### src/rtl/snn_pkg.sv
// Shared types and constants for the SNN encoder stages.
package snn_pkg;

    typedef enum logic [2:0] {
        ST_IDLE,
        ST_LOAD,
        ST_GEN,
        ST_OUT,
        ST_FIN
    } enc_state_e;

    localparam logic [15:0] LFSR_TAPS    = 16'hB400;
    localparam int unsigned DEF_N_INPUTS = 16;
    localparam int unsigned DEF_T_STEPS  = 8;

    // One step of the right-shifting Galois LFSR (x^16+x^14+x^13+x^11).
    function automatic logic [15:0] lfsr16_next(input logic [15:0] cur);
        return cur[0] ? ((cur >> 1) ^ LFSR_TAPS) : (cur >> 1);
    endfunction

endpackage

### src/rtl/lfsr16.sv
// 16-bit Galois LFSR with synchronous load and enable; load wins over enable.
module lfsr16
    import snn_pkg::*;
#(
    parameter logic [15:0] RESET_VAL = 16'hACE1
) (
    input  logic        clk,
    input  logic        reset,
    input  logic        load,
    input  logic [15:0] seed,
    input  logic        en,
    output logic [15:0] q
);

    logic [15:0] lfsr_q;
    logic [15:0] lfsr_d;

    // Next-state selection: reload, advance, or hold.
    always_comb begin
        lfsr_d = lfsr_q;
        if (load) begin
            lfsr_d = seed;
        end else if (en) begin
            lfsr_d = lfsr16_next(lfsr_q);
        end
    end

    // State register.
    always_ff @(posedge clk) begin
        if (reset) begin
            lfsr_q <= RESET_VAL;
        end else begin
            lfsr_q <= lfsr_d;
        end
    end

    assign q = lfsr_q;

endmodule

### src/rtl/spike_rate_encoder.sv
// Bernoulli rate encoder: loads a pixel frame, emits T_STEPS spike vectors over valid/ready.
module spike_rate_encoder
    import snn_pkg::*;
#(
    parameter int unsigned N_INPUTS  = DEF_N_INPUTS,
    parameter int unsigned PIX_W     = 8,
    parameter int unsigned T_STEPS   = DEF_T_STEPS,
    parameter logic [15:0] LFSR_SEED = 16'hACE1
) (
    input  logic                         clk,
    input  logic                         reset,
    input  logic                         start_en,
    output logic [$clog2(N_INPUTS)-1:0]  pix_addr,
    input  logic [PIX_W-1:0]             pix_data,
    output logic [N_INPUTS-1:0]          spike_vec,
    output logic                         spike_valid,
    input  logic                         spike_ready,
    output logic [$clog2(T_STEPS)-1:0]   timestep,
    output logic                         busy,
    output logic                         done
);

    localparam int unsigned AW = $clog2(N_INPUTS);
    localparam int unsigned TW = $clog2(T_STEPS);
    localparam int unsigned CW = $clog2(N_INPUTS + 1);

    enc_state_e             state_q, state_d;
    logic                   start_q, start_d;
    logic [CW-1:0]          ld_cnt_q, ld_cnt_d;
    logic [AW-1:0]          pix_addr_q, pix_addr_d;
    logic [AW-1:0]          gen_idx_q, gen_idx_d;
    logic [PIX_W-1:0]       pix_reg_q [N_INPUTS];
    logic [PIX_W-1:0]       pix_reg_d [N_INPUTS];
    logic [N_INPUTS-1:0]    shadow_q, shadow_d;
    logic [N_INPUTS-1:0]    spike_vec_q, spike_vec_d;
    logic                   spike_valid_q, spike_valid_d;
    logic [TW-1:0]          ts_q, ts_d;
    logic                   busy_q, busy_d;
    logic                   done_q, done_d;

    logic                   start_pulse;
    logic                   lfsr_load;
    logic                   lfsr_en;
    logic [15:0]            lfsr_val;
    logic                   lfsr_unused_c;

    assign start_pulse   = start_en & ~start_q;
    assign lfsr_unused_c = ^lfsr_val[15:PIX_W];

    lfsr16 #(
        .RESET_VAL (LFSR_SEED)
    ) u_lfsr (
        .clk   (clk),
        .reset (reset),
        .load  (lfsr_load),
        .seed  (LFSR_SEED),
        .en    (lfsr_en),
        .q     (lfsr_val)
    );

    // Next-state and output computation for the encoder FSM.
    always_comb begin
        state_d       = state_q;
        start_d       = start_en;
        ld_cnt_d      = ld_cnt_q;
        pix_addr_d    = pix_addr_q;
        gen_idx_d     = gen_idx_q;
        pix_reg_d     = pix_reg_q;
        shadow_d      = shadow_q;
        spike_vec_d   = spike_vec_q;
        spike_valid_d = spike_valid_q;
        ts_d          = ts_q;
        busy_d        = busy_q;
        done_d        = 1'b0;
        lfsr_load     = 1'b0;
        lfsr_en       = 1'b0;

        case (state_q)
            ST_IDLE: begin
                if (start_pulse) begin
                    lfsr_load  = 1'b1;
                    ld_cnt_d   = '0;
                    pix_addr_d = '0;
                    gen_idx_d  = '0;
                    ts_d       = '0;
                    busy_d     = 1'b1;
                    state_d    = ST_LOAD;
                end
            end
            ST_LOAD: begin
                // Read data lags the address by one cycle.
                if (ld_cnt_q != '0) begin
                    pix_reg_d[AW'(ld_cnt_q - CW'(1))] = pix_data;
                end
                if (ld_cnt_q == CW'(N_INPUTS)) begin
                    gen_idx_d = '0;
                    shadow_d  = '0;
                    state_d   = ST_GEN;
                end else begin
                    ld_cnt_d   = ld_cnt_q + CW'(1);
                    pix_addr_d = (ld_cnt_q < CW'(N_INPUTS - 1)) ? AW'(ld_cnt_q + CW'(1))
                                                                : AW'(N_INPUTS - 1);
                end
            end
            ST_GEN: begin
                lfsr_en             = 1'b1;
                shadow_d[gen_idx_q] = (pix_reg_q[gen_idx_q] > lfsr_val[PIX_W-1:0]);
                if (gen_idx_q == AW'(N_INPUTS - 1)) begin
                    spike_vec_d   = shadow_d;
                    spike_valid_d = 1'b1;
                    state_d       = ST_OUT;
                end else begin
                    gen_idx_d = gen_idx_q + AW'(1);
                end
            end
            ST_OUT: begin
                if (spike_ready) begin
                    spike_valid_d = 1'b0;
                    if (ts_q == TW'(T_STEPS - 1)) begin
                        done_d  = 1'b1;
                        busy_d  = 1'b0;
                        state_d = ST_FIN;
                    end else begin
                        ts_d      = ts_q + TW'(1);
                        gen_idx_d = '0;
                        shadow_d  = '0;
                        state_d   = ST_GEN;
                    end
                end
            end
            ST_FIN: begin
                state_d = ST_IDLE;
            end
            default: begin
                state_d = ST_IDLE;
            end
        endcase
    end

    // State, datapath and output registers.
    always_ff @(posedge clk) begin
        if (reset) begin
            state_q       <= ST_IDLE;
            start_q       <= 1'b0;
            ld_cnt_q      <= '0;
            pix_addr_q    <= '0;
            gen_idx_q     <= '0;
            for (int i = 0; i < int'(N_INPUTS); i++) begin
                pix_reg_q[i] <= '0;
            end
            shadow_q      <= '0;
            spike_vec_q   <= '0;
            spike_valid_q <= 1'b0;
            ts_q          <= '0;
            busy_q        <= 1'b0;
            done_q        <= 1'b0;
        end else begin
            state_q       <= state_d;
            start_q       <= start_d;
            ld_cnt_q      <= ld_cnt_d;
            pix_addr_q    <= pix_addr_d;
            gen_idx_q     <= gen_idx_d;
            pix_reg_q     <= pix_reg_d;
            shadow_q      <= shadow_d;
            spike_vec_q   <= spike_vec_d;
            spike_valid_q <= spike_valid_d;
            ts_q          <= ts_d;
            busy_q        <= busy_d;
            done_q        <= done_d;
        end
    end

    assign pix_addr    = pix_addr_q;
    assign spike_vec   = spike_vec_q;
    assign spike_valid = spike_valid_q;
    assign timestep    = ts_q;
    assign busy        = busy_q;
    assign done        = done_q;

endmodule

### config.mk
export PLATFORM = asap7
export DESIGN_NAME = spike_rate_encoder
export DESIGN_NICKNAME = d
export VERILOG_FILES = /design/src/rtl/snn_pkg.sv /design/src/rtl/lfsr16.sv /design/src/rtl/spike_rate_encoder.sv
export SDC_FILE = /design/constraint.sdc
export NUM_CORES = 1
export LEC_CHECK = 0
export BUFFER_PORTS_ARGS = -buffer_cell BUFx2_ASAP7_75t_R
export CAP_MARGIN = 20
export CELL_PAD_IN_SITES_DETAIL_PLACEMENT = 1
export CELL_PAD_IN_SITES_GLOBAL_PLACEMENT = 1
export CORE_MARGIN = 1
export CORE_UTILIZATION = 45
export CORNER = BC
export CTS_CLUSTER_DIAMETER = 30
export DETAILED_ROUTE_END_ITERATION = 8
export PLACE_DENSITY = 0.84
export RECOVER_POWER = 25
export SKIP_CTS_REPAIR_TIMING = 1
export SYNTH_ARGS = -nofsm -noshare
export SYNTH_HDL_FRONTEND = slang
export SYNTH_SLANG_ARGS = --single-unit
### constraint.sdc
# times in ps, capacitances in fF
create_clock -name clk -period 303 [get_ports clk]
set_input_delay 15.15 -clock clk [delete_from_list [all_inputs] [get_ports clk]]
set_output_delay 15.15 -clock clk [all_outputs]
set_load 1 [all_outputs]
==> results of run 1 <==
## area by class of cell
cell class	instances	area (sq um)	share of cell area [%]
Inverter	93	4.10	2.58
Multi-Input combinational cell	717	75.1	47.2
Sequential cell	198	57.8	36.3
Clock inverter	13	2.35	1.48
Tap cell	132	3.85	2.42
Timing Repair Buffer	131	11.6	7.31
Clock buffer	19	4.24	2.67
## routing by layer
layer	global-route usage (%)	part of all wire, %
M2	22.1	39
M6	0	0
M3	20.0	52
M4	1.98	7.7
M5	1.53	1.1
M7	0	0
## worst max-delay path, stage by stage, from the launching register on
cell      delay (ps)
DFFHQNx2          44
BUFx6f            18
BUFx12f           17
BUFx3             17
NAND2x1            6
OA211x2           26
OR3x1             23
NAND3x1           17
AND3x1            22
NOR3x1            18
NAND3x1           16
BUFx6f            18
AND5x1            30
OA21x2            17
## sequential cells by signal, indices dropped and copies added (netlist names)
| register | count |
|---|---|
| start_q | 1 |
| ld_cnt_q | 5 |
| shadow_q | 15 |
| state_q | 3 |
| gen_idx_q | 4 |
| pix_reg_q | 128 |
| spike_vec | 16 |
| busy | 1 |
| timestep | 3 |
| done | 1 |
| u_lfsr.q | 16 |
| spike_valid | 1 |
| pix_addr | 4 |
## cell families (layout without fill, tap and decap cells)
family | count (synthesis) | after routing | synth area share [%]
buffers and inverters | 202 | 256 | 9.02
xor gates and xnor gates | 5 | 5 | 0.560
and+or+nand+nor | 369 | 369 | 23.1
AOI/OAI and AO/OA | 342 | 343 | 27.7
DFF | 198 | 198 | 39.6
## stage by stage
step / hold slack [ps] / std cells / utilization [%] / setup TNS [ps]
finish: 2.48 / 1303 / 49.8 / -79.6
CTS: -35.9 / 1267 / 48.8 / -27.2
floorplan: 14.7 / 1116 / - / 0
global route: 0.375 / 1303 / 49.8 / -135
detailed placement: 34.6 / 1235 / 46.8 / -53.9
global placement: 34.4 / 1235 / 46.8 / -26.9
## power by group through the flow
stage	sequential [mW]	clock, mW	combinational [mW]
2_1_floorplan	1.16	0	0.619
3_3_place_gp	1.18	0	0.694
3_5_place_dp	1.18	0	0.702
4_1_cts	1.15	0.875	0.707
5_1_grt	1.15	0.900	0.754
6_report	1.15	0.872	0.727
## synth_stat cells
cell,count
NAND2x1,206
DFFHQNx1,198
OA211x2,188
BUFx2,94
INVx1,92
AO21x1,48
AND2x2,40
OA21x2,35
OR3x1,33
AOI21x1,29
NOR2x1,24
AND3x1,20
AO211x2,12
NAND3x1,11
OR2x2,10
AND5x1,9
OR4x1,9
BUFx3,7
AO221x1,5
AOI211x1,5
OA33x2,5
AND4x1,4
BUFx12f,4
OAI21x1,4
BUFx6f,3
XOR2x2,3
AO32x1,2
AO33x2,2
NOR3x1,2
OA221x2,2
AND2x4,1
AO222x2,1
AO22x1,1
AO32x2,1
AOI22x1,1
BUFx4f,1
INVx2,1
OA22x2,1
XNOR2x1,1
XNOR2x2,1
## worst paths after layout
| check | from | end | slack, ps | depth (start not counted) |
|---|---|---|---|---|
| worst min register to register | shadow_q[14] | spike_vec[14] | 37 | 1 |
| worst max-delay path | gen_idx_q[1] | shadow_q[5] | -7 | 13 |
| worst max register to register | gen_idx_q[1] | shadow_q[5] | -7 | 13 |
| worst min-delay path | start_en | start_q | 2 | 5 |
==> flow_metrics.py, run 1 <==
metrics = {
    "status": {
        "status": "finished with violations",
        "violations": "setup timing",
    },
    "clock_tree": {
        "ctsHtreeMaxLevel": 4,
        "cts_root_buf": "BUFx4",
        "numCtsBuffers": 17,
        "cts.sink_count": 198,
        "cts_tree": "built",
        "clk_pin_slew_ps": 16,
        "clockBufferDepth": 2,
        "clock_latency_ps": 68,
    },
    "die": {
        "die_h_um": 20.0,
        "io-pin-count": 38,
        "coreArea_sq_um": 319,
        "die_x_um": 20.0,
        "rows": 66,
        "die_area_sq_um": 400,
        "start_util_pct": 45.7,
    },
    "yosys": {
        "synth_top_area_share_pct": 39.6,
        "syn_area_sq_um": 146,
        "synth_seq_cells": 198,
        "synth_nets": 1128,
        "synth_area_per_cell_sq_um": 0.131,
        "synthCells": 1116,
        "yosysTopAreaCell": "DFFHQNx1",
        "seq_area_frac_synth_pct": 39.6,
        "synth_area_leaders": "DFFHQNx1 40%, OA211x2 15%, NAND2x1 12%, BUFx2 4.7%, AO21x1 2.9%",
        "ys.warnings.count": 1,
        "yosysUniqueCellTypes": 40,
    },
    "sta": {
        "finalHoldViolCount": 0,
        "worst_pin_slew_ps": 126,
        "fin_crit_sh_pct": 102,
        "rsz0062_at_grt": "true",
        "fmax_mhz": 3220,
        "drv_slew": 0,
        "fin_ws_ps": -7.43,
        "fin_crit_ps": 310,
        "finalClockSkew_ps": 6.72,
        "setup_viol": 15,
        "max_slew_margin_pct": 60.7,
    },
    "pwr": {
        "ir_drop_mv": 6.27,
        "cellInternalPower_mw": 1.84,
        "leakage_nw": 108,
        "sw_frac_of_total_pct": 33.0,
        "p_sw_uw": 904,
        "powerDensity_nw_per_um2": 17300,
        "p_total_mw": 2.74,
        "pwr-share-comb_pct": 26.5,
        "seq_power_share_pct": 41.7,
        "clock_power_share_pct": 31.8,
    },
    "placed_design": {
        "place_area_sq_um": 149,
        "io_buffers": 37,
        "gp_congestion": 0.586,
        "place_hpwl_um": 2150,
        "place_ws_ps": -5.88,
    },
    "finish": {
        "layout-drive-gt1-share_pct": 40.1,
        "fillers": 2035,
        "num-nets-final": 1170,
        "area_growth_pct": 9.02,
        "design_area_sq_um": 159,
        "mostFrequentLayoutCell": "NAND2x1",
        "mostFrequentLayoutCells": "206 x NAND2x1, 197 x DFFHQNx1, 188 x OA211x2",
        "antenna_cells": 0,
    },
    "detailed_routing": {
        "drt_iter0_markers": 331,
        "firstDrtPassIters": 6,
        "drt-total-wl_um": 3310,
        "ant_nets": 0,
        "wl_m2_um": 1300,
        "route.m4.wl_um": 255,
        "viasPerCell": 8.01,
        "wl_per_cell_um": 2.54,
        "drc": 0,
        "vias": 10400,
        "wl_m3_um": 1710,
    },
    "critical_path": {
        "arrival_ps": 366,
        "required_ps": 359,
        "critical_path_class": "reg -> reg",
        "critPathLaunchType": "register",
        "end_kind": "register",
        "crit_fanout": 11,
    },
    "flow_run": {
        "drv_cap": 0,
    },
    "min_path": {
        "worstHoldPathType": "in -> reg",
    },
    "global_route": {
        "grt_usage_pct": 9.45,
        "grt_pass1_vias": 9361,
        "grt_start_max_net_pins": 48,
        "grt_pass1_wl_um": 4910,
        "overflow": 0,
    },
}
Note: power is estimated with default switching activity, not from simulation.
==> run 2, diff against run 1 <==
SKIP_CTS_REPAIR_TIMING = default   (was 1)
==> flow_metrics.py, run 2 (synthesis gave the netlist of run 1 again) <==
metrics = {
    "sta": {
        "finalClockSkew_ps": 6.49,
        "max_slew_margin_pct": 61.5,
        "setup_viol": 15,
        "rsz0062_at_grt": "true",
        "fmax_mhz": 3230,
        "fin_ws_ps": -6.55,
        "worst_pin_slew_ps": 123,
        "fin_crit_sh_pct": 102,
        "drv_slew": 0,
        "finalHoldViolCount": 0,
        "fin_crit_ps": 310,
        "worst_hold_slack_ps": 1.79,
    },
    "die": {
        "die_h_um": 20.0,
        "die_x_um": 20.0,
        "rows": 66,
        "start_util_pct": 45.7,
        "io-pin-count": 38,
        "die_area_sq_um": 400,
        "coreArea_sq_um": 319,
    },
    "detailed_routing": {
        "drc": 0,
        "drt-total-wl_um": 3360,
        "wl_m3_um": 1740,
        "drt_iter0_markers": 332,
        "firstDrtPassIters": 4,
        "viasPerCell": 8.08,
        "vias": 10600,
        "top_layer": "M5",
        "ant_nets": 0,
        "wl_m2_um": 1310,
        "wl_per_cell_um": 2.56,
        "route.m4.wl_um": 271,
    },
    "status": {
        "status": "finished with violations",
        "violations": "setup timing",
    },
    "min_path": {
        "worstHoldPathType": "in -> reg",
    },
    "pwr": {
        "ir_drop_mv": 6.27,
        "powerDensity_nw_per_um2": 17200,
        "pwr-share-comb_pct": 26.7,
        "clock_power_share_pct": 31.7,
        "p_sw_uw": 908,
        "sw_frac_of_total_pct": 33.0,
        "cellInternalPower_mw": 1.85,
        "seq_power_share_pct": 41.6,
        "leakage_nw": 111,
    },
    "global_route": {
        "grt_pass1_wl_um": 5070,
        "overflow": 0,
        "grt_usage_pct": 9.80,
        "grt_pass1_vias": 9596,
        "grt_start_max_net_pins": 48,
    },
    "finish": {
        "design_area_sq_um": 160,
        "largest_register_ffs": 128,
        "area_growth_pct": 9.93,
        "layout-drive-gt1-share_pct": 40.8,
        "mostFrequentLayoutCells": "205 x NAND2x1, 197 x DFFHQNx1, 188 x OA211x2",
        "mostFrequentLayoutCell": "NAND2x1",
        "num-nets-final": 1180,
        "finalNonFillerCells": 1313,
        "fillers": 2039,
        "antenna_cells": 0,
        "largest-register": "pix_reg_q",
    },
    "critical_path": {
        "crit_fanout": 6,
        "arrival_ps": 366,
        "critPathLaunchType": "register",
        "critPathMaxStageDelay_ps": 49,
        "end_kind": "register",
        "crit_path_top_delay_cell": "DFFHQNx2",
        "path_cells": "BUFx6f -> BUFx4f -> NAND2x1 -> OA211x2 -> OA33x2 -> OA221x2 -> AO22x2 -> NOR3x1 -> BUFx3 -> AO32x2 -> AND5x1 -> OA21x2",
        "critical_path_class": "reg -> reg",
        "critPathTopFamily": "compound AO/OA/AOI/OAI gates",
        "timing.critical_path.buf_inv": 3,
        "required_ps": 360,
    },
    "clock_tree": {
        "cts_tree": "built",
        "ctsHtreeMaxLevel": 4,
        "clk_pin_slew_ps": 16,
        "clockBufferDepth": 2,
        "cts_root_buf": "BUFx4",
        "clock_latency_ps": 68,
        "cts.sink_count": 198,
        "numCtsBuffers": 17,
    },
    "placed_design": {
        "gp_congestion": 0.586,
        "place_ws_ps": -5.88,
        "place_hpwl_um": 2150,
        "dp_cells": 1235,
        "io_buffers": 37,
        "place_area_sq_um": 149,
    },
    "flow_run": {
        "drv_cap": 0,
    },
}
run 2: cell types whose count changed in the layout (fill, tap and decap cells not counted), sizes merged:
cell and delta:
BUF +10
run 2: timing repair:
action                     in CTS  in global routing
resized for setup               0                 18
gates cloned                    1                  4
setup buffers                   1                  5
setup endpoints to repair      14                 16
hold buffers                   33                  2
pin swaps                       4                  1
hold endpoints to repair      152                  6
run 2: worst paths after layout:
| kind | start | to | slack (ps) | depth (start not counted) |
|---|---|---|---|---|
| max | gen_idx_q[1] | shadow_q[13] | -7 | 12 |
| min | start_en | start_q | 2 | 5 |
| max reg2reg | gen_idx_q[1] | shadow_q[13] | -7 | 12 |
| min reg2reg | shadow_q[12] | spike_vec[12] | 35 | 1 |
run 2: area by class of cell:
class,count,area [sq um],area share [%]
clock buffer,19,4.24,2.65
clock inverter,13,2.35,1.46
inverter,93,4.10,2.56
multi-input combinational,717,75.2,46.9
sequential,198,57.8,36.0
tap,132,3.85,2.40
timing repair buffer,141,12.9,8.02
run 2: layer usage:
| metal | up-vias | GRT usage, % |
|---|---|---|
| M1 | 3977 | - |
| M2 | 6005 | 22.8 |
| M3 | 575 | 20.9 |
| M4 | 47 | 2.09 |
| M5 | 0 | 1.54 |
| M6 | 0 | 0 |
| M7 | - | 0 |
run 2: metrics by stage:
step	utilization (%)	total power, mW	TNS [ps]
after detailed placement	46.8	1.88	-53.9
after global routing	50.2	2.81	-127
after CTS	49.7	2.74	-1.28
final	50.2	2.75	-72.6
after floorplan	-	1.78	0
after global placement	46.8	1.87	-26.9
run 2: power by group through the flow:
stage / registers (mW) / clock network [mW] / logic (mW)
after floorplan: 1.16 / 0 / 0.619
after global placement: 1.18 / 0 / 0.694
after detailed placement: 1.18 / 0 / 0.702
after CTS: 1.15 / 0.875 / 0.721
after global routing: 1.15 / 0.901 / 0.762
final: 1.15 / 0.873 / 0.734
run 2: worst register-to-register path: stages, from the launching register on:
cell and delay [ps]:
DFFHQNx2 49, BUFx6f 19, BUFx4f 18, NAND2x1 6, OA211x2 25, OA33x2 31
OA221x2 21, AO22x2 21, NOR3x1 17, BUFx3 17, AO32x2 28, AND5x1 32
OA21x2 16
==> run 3, diff against run 2 <==
BUFFER_PORTS_ARGS = -buffer_cell BUFx4_ASAP7_75t_R   (was -buffer_cell BUFx2_ASAP7_75t_R)
==> flow_metrics.py, run 3 (synthesis gave the netlist of run 1 again) <==
metrics = {
    "status": {
        "status": "finished with violations",
        "violations": "setup timing",
    },
    "sta": {
        "drv_slew": 0,
        "fmax_mhz": 3160,
        "worst_pin_slew_ps": 136,
        "fin_crit_sh_pct": 104,
        "worst_hold_slack_ps": 3.91,
        "finalHoldViolCount": 0,
        "fin_crit_ps": 316,
        "setup_viol": 16,
        "finalClockSkew_ps": 5.14,
        "fin_ws_ps": -13.2,
        "max_slew_margin_pct": 57.6,
        "tns_ps": -152,
        "rsz0062_at_grt": "true",
    },
    "finish": {
        "fillers": 2016,
        "final-seq-area_sq_um": 57.8,
        "mostFrequentLayoutCell": "NAND2x1",
        "largest-register": "pix_reg_q",
        "design_area_sq_um": 160,
        "mostFrequentLayoutCells": "205 x NAND2x1, 197 x DFFHQNx1, 188 x OA211x2",
        "multi_input_area_sq_um": 75.2,
        "largest_register_ffs": 128,
        "num-nets-final": 1162,
        "layout-drive-gt1-share_pct": 39.6,
        "area_growth_pct": 9.64,
        "antenna_cells": 0,
        "finalNonFillerCells": 1295,
    },
    "clock_tree": {
        "numCtsBuffers": 17,
        "cts_root_buf": "BUFx4",
        "cts.sink_count": 198,
        "clk_pin_slew_ps": 15,
        "clock_latency_ps": 66,
        "ctsHtreeMaxLevel": 4,
        "clockBufferDepth": 2,
        "cts_tree": "built",
    },
    "critical_path": {
        "end_kind": "register",
        "critPathLaunchType": "register",
        "critical_path_class": "reg -> reg",
        "reg2reg_to": "shadow_q[9]",
        "crit_path_top_delay_cell": "DFFHQNx2",
        "r2r_slack_ps": -13,
        "required_ps": 359,
        "critPathTopFamily": "simple AND/OR/NAND/NOR gates",
        "timing.critical_path.buf_inv": 4,
        "reg2reg_depth": 13,
        "arrival_ps": 372,
        "critPathMaxStageDelay_ps": 42,
        "path_cells": "BUFx6f -> BUFx12f -> BUFx12f -> NAND2x1 -> OA211x2 -> OR3x1 -> NAND3x1 -> AND3x1 -> NOR3x1 -> NAND3x1 -> BUFx6f -> AND5x1 -> OA21x2",
        "r2r-start": "gen_idx_q[1]",
        "crit_fanout": 31,
    },
    "die": {
        "die_x_um": 20.0,
        "die_area_sq_um": 400,
        "start_util_pct": 45.7,
        "rows": 66,
        "die_h_um": 20.0,
        "coreArea_sq_um": 319,
        "io-pin-count": 38,
    },
    "min_path": {
        "worstHoldPathCells": 4,
        "worstHoldPathType": "in -> reg",
        "holdPathEnd": "pix_reg_q[86]",
        "holdCritStartpoint": "pix_data[6]",
    },
    "placed_design": {
        "io_buffers": 37,
        "place_area_sq_um": 149,
        "gp_congestion": 0.580,
        "place_hpwl_um": 2100,
        "dp_cells": 1222,
    },
    "pwr": {
        "ir_drop_mv": 6.32,
        "leakage_nw": 109,
        "powerDensity_nw_per_um2": 16900,
    },
    "detailed_routing": {
        "ant_nets": 0,
        "drt_iter0_markers": 300,
        "wl_per_cell_um": 2.54,
        "firstDrtPassIters": 4,
        "viasPerCell": 8.01,
        "drt-total-wl_um": 3300,
        "drc": 0,
        "vias": 10400,
    },
    "global_route": {
        "grt_pass1_wl_um": 5100,
        "grt_start_max_net_pins": 62,
        "grt_pass1_vias": 9453,
        "overflow": 0,
        "grt_usage_pct": 9.86,
    },
    "flow_run": {
        "drv_cap": 0,
    },
}
## run 3: cell count changes in the layout (fill, tap and decap cells not counted), sizes merged
| cell | change |
|---|---|
| BUF | -19 |
| CKINVDC | +3 |
| INV | -2 |
## run 3: tightest hold or removal path, stage by stage
cell	delay, ps
BUFx2	10
BUFx2	12
BUFx4	19
OA211x2	22
## run 3: metal layers
layer  routed length, um  vias up  share of wire, %  track usage (%)
M7                     0        -                 0                0
M6                     0        0                 0                0
M5                    59        0               1.8             1.81
M4                   259       50               7.9             2.28
M3                  1660      541                50             20.4
M2                  1310     5844                40             23.2
M1                     -     3941                 -                -
## run 3: cell type report
| class | count | area share [%] |
|---|---|---|
| inverter | 93 | 2.57 |
| clock inverter | 14 | 1.86 |
| tap | 132 | 2.41 |
| clock buffer | 18 | 2.38 |
| sequential | 198 | 36.1 |
| multi-input combinational | 717 | 47.0 |
| timing repair buffer | 123 | 7.64 |
## run 3: worst max-delay path by stage
stage	start	to	slack, ps	cells after the start
floorplan	gen_idx_q[1]	shadow_q[11]	0.01	13
global placement	gen_idx_q[1]	spike_vec[15]	-7	11
detailed placement	gen_idx_q[1]	shadow_q[10]	-11	11
CTS	gen_idx_q[1]	spike_vec[15]	-1	13
global route	gen_idx_q[1]	shadow_q[9]	-19	13
finish	gen_idx_q[1]	shadow_q[9]	-13	13
## run 3: per-stage QoR
step                      power, mW  setup WS (ps)  utilization (%)
after floorplan                1.78        0.00977                -
after global placement         1.87          -7.18             46.7
after detailed placement       1.88          -11.2             46.7
after CTS                      2.70          -1.34             49.8
after global routing           2.76          -18.5             50.1
final                          2.70          -13.2             50.1
## run 3: power breakdown
part	total, mW	internal [mW]	switching, mW	leakage (nW)
Sequential	1.14	1.09	0.0566	32.4
Combinational	0.731	0.319	0.412	72.2
Clock	0.825	0.396	0.429	4.94
## run 3: repair_timing
action / CTS / global route
endpoints found under the setup margin: 14 / 16
pin swaps: 2 / 4
endpoints found under the hold margin: 156 / 0
hold buffers: 31 / 0
setup buffers: 5 / 1
resized for setup: 6 / 12
cloned: 3 / 1
